==> config.mk <==
export PLATFORM = asap7
export DESIGN_NAME = apb_slave_ctrl
export DESIGN_NICKNAME = d
export VERILOG_FILES = /design/src/rtl/apb_pkg.sv /design/src/rtl/apb_rdmux.sv /design/src/rtl/apb_slave_ctrl.sv
export SDC_FILE = /design/constraint.sdc
export NUM_CORES = 1
export LEC_CHECK = 0
export ABC_CLOCK_PERIOD_IN_PS = 240
export BUFFER_PORTS_ARGS = -buffer_cell BUFx2_ASAP7_75t_R
export CAP_MARGIN = 10
export CORE_MARGIN = 1.2
export CORE_UTILIZATION = 50
export CORNER = BC
export DETAILED_ROUTE_END_ITERATION = 10
export GPL_TIMING_DRIVEN = 0
export HOLD_SLACK_MARGIN = 5.0
export PLACE_DENSITY = 0.84
export SYNTH_ARGS = -nofsm -noshare
export SYNTH_HDL_FRONTEND = slang
export SYNTH_SLANG_ARGS = --single-unit
==> constraint.sdc <==
# times in ps, capacitances in fF
create_clock -name PCLK -period 240 [get_ports PCLK]
set_input_delay 12 -clock PCLK [delete_from_list [all_inputs] [get_ports PCLK]]
set_output_delay 12 -clock PCLK [all_outputs]
set_load 5 [all_outputs]
==> src/rtl/apb_pkg.sv <==
// Shared types and constants for the APB slave front-end.
// FSM encoding, address geometry and the register-select helper.
package apb_pkg;

  typedef enum logic [1:0] {
    S_IDLE,
    S_SETUP,
    S_ACCESS
  } apb_state_e;

  localparam int ADDR_LSB = 2;
  localparam int WCNT_W   = 4;
  localparam int MAX_REGS = 32;

  function automatic logic [MAX_REGS-1:0] onehot(
    input int idx,
    input int n
  );
    logic [MAX_REGS-1:0] v;
    v = '0;
    if (idx >= 0 && idx < n && idx < MAX_REGS)
      v[idx] = 1'b1;
    return v;
  endfunction

endpackage

==> src/rtl/apb_rdmux.sv <==
// Read-data slice select for the register bank.
// Indices past the last register return zero.
module apb_rdmux
  import apb_pkg::*;
#(
  parameter int DWIDTH = 8,
  parameter int REGRN  = 3,
  parameter int IW     = 6
) (
  input  logic [DWIDTH*REGRN-1:0] rd_data_i,
  input  logic [IW-1:0]           idx_i,
  output logic [DWIDTH-1:0]       data_o
);

  always_comb begin
    data_o = '0;
    for (int i = 0; i < REGRN; i++) begin
      if (int'(idx_i) == i)
        data_o = rd_data_i[i*DWIDTH +: DWIDTH];
    end
  end

endmodule

==> src/rtl/apb_slave_ctrl.sv <==
// APB slave front-end: address decode, SETUP/ACCESS tracking,
// programmable wait states, write strobe and read-data return.
module apb_slave_ctrl
  import apb_pkg::*;
#(
  parameter int DWIDTH = 8,
  parameter int REGRN  = 3,
  parameter int AWIDTH = 8,
  parameter int WAITS  = 1
) (
  input  logic                    PCLK,
  input  logic                    PRESETn,
  input  logic                    PSEL,
  input  logic                    PENABLE,
  input  logic                    PWRITE,
  input  logic [AWIDTH-1:0]       PADDR,
  input  logic [DWIDTH-1:0]       PWDATA,
  input  logic [DWIDTH*REGRN-1:0] rd_data,
  output logic [REGRN-1:0]        pselr,
  output logic                    wr_en,
  output logic [DWIDTH-1:0]       wr_data,
  output logic [DWIDTH-1:0]       PRDATA,
  output logic                    PREADY,
  output logic                    PSLVERR
);

  localparam int IW = AWIDTH - ADDR_LSB;
  localparam logic [WCNT_W-1:0] WLOAD = WCNT_W'(WAITS);
  localparam logic [WCNT_W-1:0] ONE   = WCNT_W'(1);

  apb_state_e        state_q, state_d;
  logic [WCNT_W-1:0] cnt_q, cnt_d;
  logic [IW-1:0]     idx, idx_q, idx_d;
  logic              addr_ok, ok_q, ok_d;
  logic              wr_q, wr_d;
  logic              setup_hit, done;
  logic              rdy_q, err_q, wen_q;
  logic [DWIDTH-1:0] wdat_q, wdat_d;
  logic [DWIDTH-1:0] rdat_q, rdat_d;
  logic [DWIDTH-1:0] mux_data;

  assign idx       = PADDR[AWIDTH-1:ADDR_LSB];
  assign addr_ok   = (PADDR[ADDR_LSB-1:0] == '0)
                  && (int'(idx) < REGRN);
  assign setup_hit = PSEL && !PENABLE;

  // Reset also blanks the select so register stages stay quiet.
  assign pselr = (PRESETn && PSEL && addr_ok)
               ? REGRN'(onehot(int'(idx), REGRN))
               : '0;

  apb_rdmux #(
    .DWIDTH (DWIDTH),
    .REGRN  (REGRN),
    .IW     (IW)
  ) u_rdmux (
    .rd_data_i (rd_data),
    .idx_i     (idx_q),
    .data_o    (mux_data)
  );

  always_comb begin
    state_d = state_q;
    cnt_d   = cnt_q;
    idx_d   = idx_q;
    ok_d    = ok_q;
    wr_d    = wr_q;
    done    = 1'b0;
    unique case (state_q)
      S_IDLE: begin
        if (setup_hit)
          state_d = S_SETUP;
      end
      S_SETUP: begin
        if (!PSEL) begin
          state_d = S_IDLE;
        end else begin
          state_d = S_ACCESS;
          cnt_d   = WLOAD;
          done    = (WLOAD == '0);
        end
      end
      S_ACCESS: begin
        // cnt_q==0 means this is the PREADY cycle.
        if (cnt_q == '0) begin
          state_d = setup_hit ? S_SETUP : S_IDLE;
        end else if (!PSEL) begin
          state_d = S_IDLE;
        end else begin
          cnt_d = cnt_q - ONE;
          done  = (cnt_q == ONE);
        end
      end
      default: state_d = S_IDLE;
    endcase
    if (state_d == S_SETUP) begin
      idx_d = idx;
      ok_d  = addr_ok;
      wr_d  = PWRITE;
    end
  end

  always_comb begin
    wdat_d = wdat_q;
    rdat_d = rdat_q;
    if (done && wr_q && ok_q)
      wdat_d = PWDATA;
    if (done && !wr_q)
      rdat_d = ok_q ? mux_data : '0;
  end

  always_ff @(posedge PCLK or negedge PRESETn) begin
    if (!PRESETn) begin
      state_q <= S_IDLE;
      cnt_q   <= '0;
      idx_q   <= '0;
      ok_q    <= 1'b0;
      wr_q    <= 1'b0;
      rdy_q   <= 1'b0;
      err_q   <= 1'b0;
      wen_q   <= 1'b0;
      wdat_q  <= '0;
      rdat_q  <= '0;
    end else begin
      state_q <= state_d;
      cnt_q   <= cnt_d;
      idx_q   <= idx_d;
      ok_q    <= ok_d;
      wr_q    <= wr_d;
      rdy_q   <= done;
      err_q   <= done && !ok_q;
      wen_q   <= done && wr_q && ok_q;
      wdat_q  <= wdat_d;
      rdat_q  <= rdat_d;
    end
  end

  assign PREADY  = rdy_q;
  assign PSLVERR = err_q;
  assign wr_en   = wen_q;
  assign wr_data = wdat_q;
  assign PRDATA  = rdat_q;

endmodule
==> metrics.md <==
| Metric | Value |
|---|---|
| Outcome | `finished clean` |
| Detailed-route vias per instance | `5.69` |
| Cell Area, Synth | `26.8 sq um` |
| Tmin final | `181 ps` |
| Data arrival time of the critical path | `206 ps` |
| CP peak stage delay | `61 ps` |
| Power Density | `16900 nW/um^2` |
| Cell variety after synth | `35` |
| Fmax | `5530 MHz` |
| CTS Buffer Depth | `2` |
| Final hold violation count | `0` |
| Count of pins over their slew limit | `0` |
| Ant. Diodes | `0` |
| Xor/xnor cell area share of the yosys netlist | `0%` |
| Min-Delay Path Class | `input pin to flop` |
| Post-Syn Instances | `185` |
| Vias | `2219` |
| Top post-synthesis cells by count | `33 x DFFASRHQNx1, 30 x INVx1, 24 x AO21x1` |
| Combinational family with the most area after synthesis | `compound AO/OA/AOI/OAI gates` |
| Share of cells above drive strength 1 | `50.0%` |
| Simple-gate share of the synthesized area | `21.4%` |
| Final Net Count | `382` |
| Final core utilization | `76.6%` |
| TritonCTS clock tree | `built` |
| Residual DRC count | `0` |
| Worst-path fanout max | `10` |
| Yosys Warn Count | `1` |
| GRT overflow | `0` |
| Most used DFF post-synth | `DFFASRHQNx1` |
| Part of the Yosys area used for sequential elements | `46.7%` |
| Crit path max-delay family | `flip-flops` |
| IO Port Bufs | `65` |
| Die W | `9.72 um` |
| CTS clk-pin slew, worst paths | `21 ps` |
| Crit end category | `flop` |
| Global-route wire length before repair | `1.01 mm` |
| Area Growth Syn to Fin | `45.1%` |
| CP Launch Type | `flop` |
| Dpl hpwl | `417 um` |
| Setup violators final | `0` |
| Routed wire length per instance | `1.55 um` |
| Drt total wl | `603 um` |
| Kind of critical path | `flop to flop` |
| Crit path buffers/inverters | `2` |
| Vias in the first global route | `2292` |
| Compound-Gate Fraction of Synth Area | `22.5%` |
| Post-synthesis adder-cell area fraction | `0%` |
| Largest net degree at the start of global routing | `31` |
| Leak | `0.0204 uW` |
| Synth top area cells | `DFFASRHQNx1 47%, AO21x1 7.8%, AND2x2 6.9%` |
| H-tree depth | `2` |
| Clock Skew | `2.86 ps` |
| Skew-Pair Late Insertion Delay | `37 ps` |
| GPL Wtd Cong | `0.535` |
| First DRT Iteration DRCs | `33` |
| Total GRT Usage | `8.28%` |
| Rel. slew slack | `69.6%` |
| Die Ht | `9.72 um` |
| Most frequent cell after synthesis | `DFFASRHQNx1` |
| Synthesized area per cell | `0.145 sq um` |
| Core box area | `50.8 sq um` |
| Worst-path cell chain | `AND4x1 -> OR3x2 -> BUFx12f -> AOI21x1 -> AO31x2 -> BUFx2` |
| Max stage delay cell, worst path | `DFFASRHQNx1` |
| Cts repair resizes | `0` |
| Num rows | `26` |
| Slew @ Worst Pin | `97.3 ps` |
| Max capacitance violation total | `0` |
| Final period util | `75.4%` |
| RSZ-0062 raised after global routing | `false` |
| Starting density of the core | `52.8%` |
| Synth top area share | `46.7%` |
| Antenna viol nets, final | `0` |
| First-pass iteration count of the detailed router | `4` |
| Flops & latches, synth | `33` |
| Total I/O pin count | `67` |
| Leading area contributor after synthesis | `DFFASRHQNx1` |
| Die area | `94.5 sq um` |
| CTS sink cnt | `33` |
| VDD IR-drop max | `3.78 mV` |
| Post-synth ARST share | `100%` |
| # Post-CTS Setup Buffers | `0` |
| Critical path required time | `265 ps` |
| TritonCTS Buffers | `5` |
| TNS Setup | `0 ps` |
| Clock root cell | `BUFx2` |
-- per-layer routing --
layer / vias to the layer above / share of wire, % / wire [um] / track usage, %
M3: 148 / 48 / 292 / 17.0
M2: 1137 / 33 / 196 / 15.9
M5: 0 / 8.8 / 53 / 4.87
M1: 886 / - / - / -
M4: 48 / 10 / 60 / 2.56
M6: 0 / 0 / 0 / 0
M7: - / 0 / 0 / 0
-- worst register-to-register path, stage by stage (launching register included) --
cell and delay (ps):
DFFASRHQNx1 61, AND4x1 21, OR3x2 27, BUFx12f 17
AOI21x1 11, AO31x2 19, BUFx2 12
-- path summary, 6_finish.rpt --
check,slack [ps],from,endpoint,cells after the start
max,59,cnt_q[2]$_DFFE_PN0P_,ok_q$_DFFE_PN0P_,6
min,6,PSEL,cnt_q[3]$_DFFE_PN0P_,4
max reg2reg,59,cnt_q[2]$_DFFE_PN0P_,ok_q$_DFFE_PN0P_,6
min reg2reg,43,cnt_q[3]$_DFFE_PN0P_,cnt_q[3]$_DFFE_PN0P_,1
max in group asynchronous,175,PRESETn,idx_q[0]$_DFFE_PN0P_,5
min in group asynchronous,19,PRESETn,PRDATA[2]$_DFFE_PN0P_,5
-- per-stage QoR --
stage	total power, uW	instances	hold WS, ps	setup WS (ps)	instance area, sq um
after floorplan	429	217	-4.90	80.2	28.2
after global placement	478	334	22.3	73.6	34.5
after detailed placement	482	334	22.5	72.4	34.5
after CTS	658	390	5.00	59.4	38.9
after global routing	681	390	5.57	53.4	38.9
final	657	390	6.10	59.1	38.9
-- where the power goes --
group | internal, uW | switching (uW) | total [uW] | leakage [uW]
Sequential | 202 | 27.4 | 229 | 0.00369
Clock | 93.3 | 69.4 | 163 | 0.000750
Combinational | 135 | 130 | 266 | 0.0160
-- state kept, by name (all words and copies together), names as in the netlist --
register	cells
state_q	2
cnt_q	4
wr_en	1
PSLVERR	1
ok_q	1
PREADY	1
wr_q	1
PRDATA	8
idx_q	6
wr_data	8
-- layout by cell type (no fill, tap or decap), types with 2 or more instances in the layout --
master         n
AOI21x1       10
BUFx8          2
BUFx2        119
NAND2x1        3
OA21x2         2
OR5x1          2
AO21x1        24
AND2x2        21
AO22x1         8
INVx1         30
TIEHIx1       33
BUFx6f         4
AND4x1         4
AND5x2         2
NOR2x1        10
AO21x2         7
AND3x1         5
DFFASRHQNx1   33
-- area by class of cell --
type	count	area, sq um
flip-flops and latches	33	12.5
fillers	269	11.9
multi-input cells	112	11.8
repair buffers	113	8.24
well taps	52	1.52
tie cells	33	1.44
inverters	31	1.39
plain buffers	8	1.12
clock buffers	8	0.948
-- kinds of logic (layout without fill, tap and decap cells) --
kind of cell / count (synthesis) / in the layout
compound gates: 56 / 56
buf+inv: 39 / 160
flops: 33 / 33
other cells: 1 / 33
simple gates: 56 / 56
-- timing repair --
action,CTS,global route
hold buffers,48,0
setup endpoints to repair,0,0
hold endpoints to repair,61,0
Power figures use the tool's default switching activity.
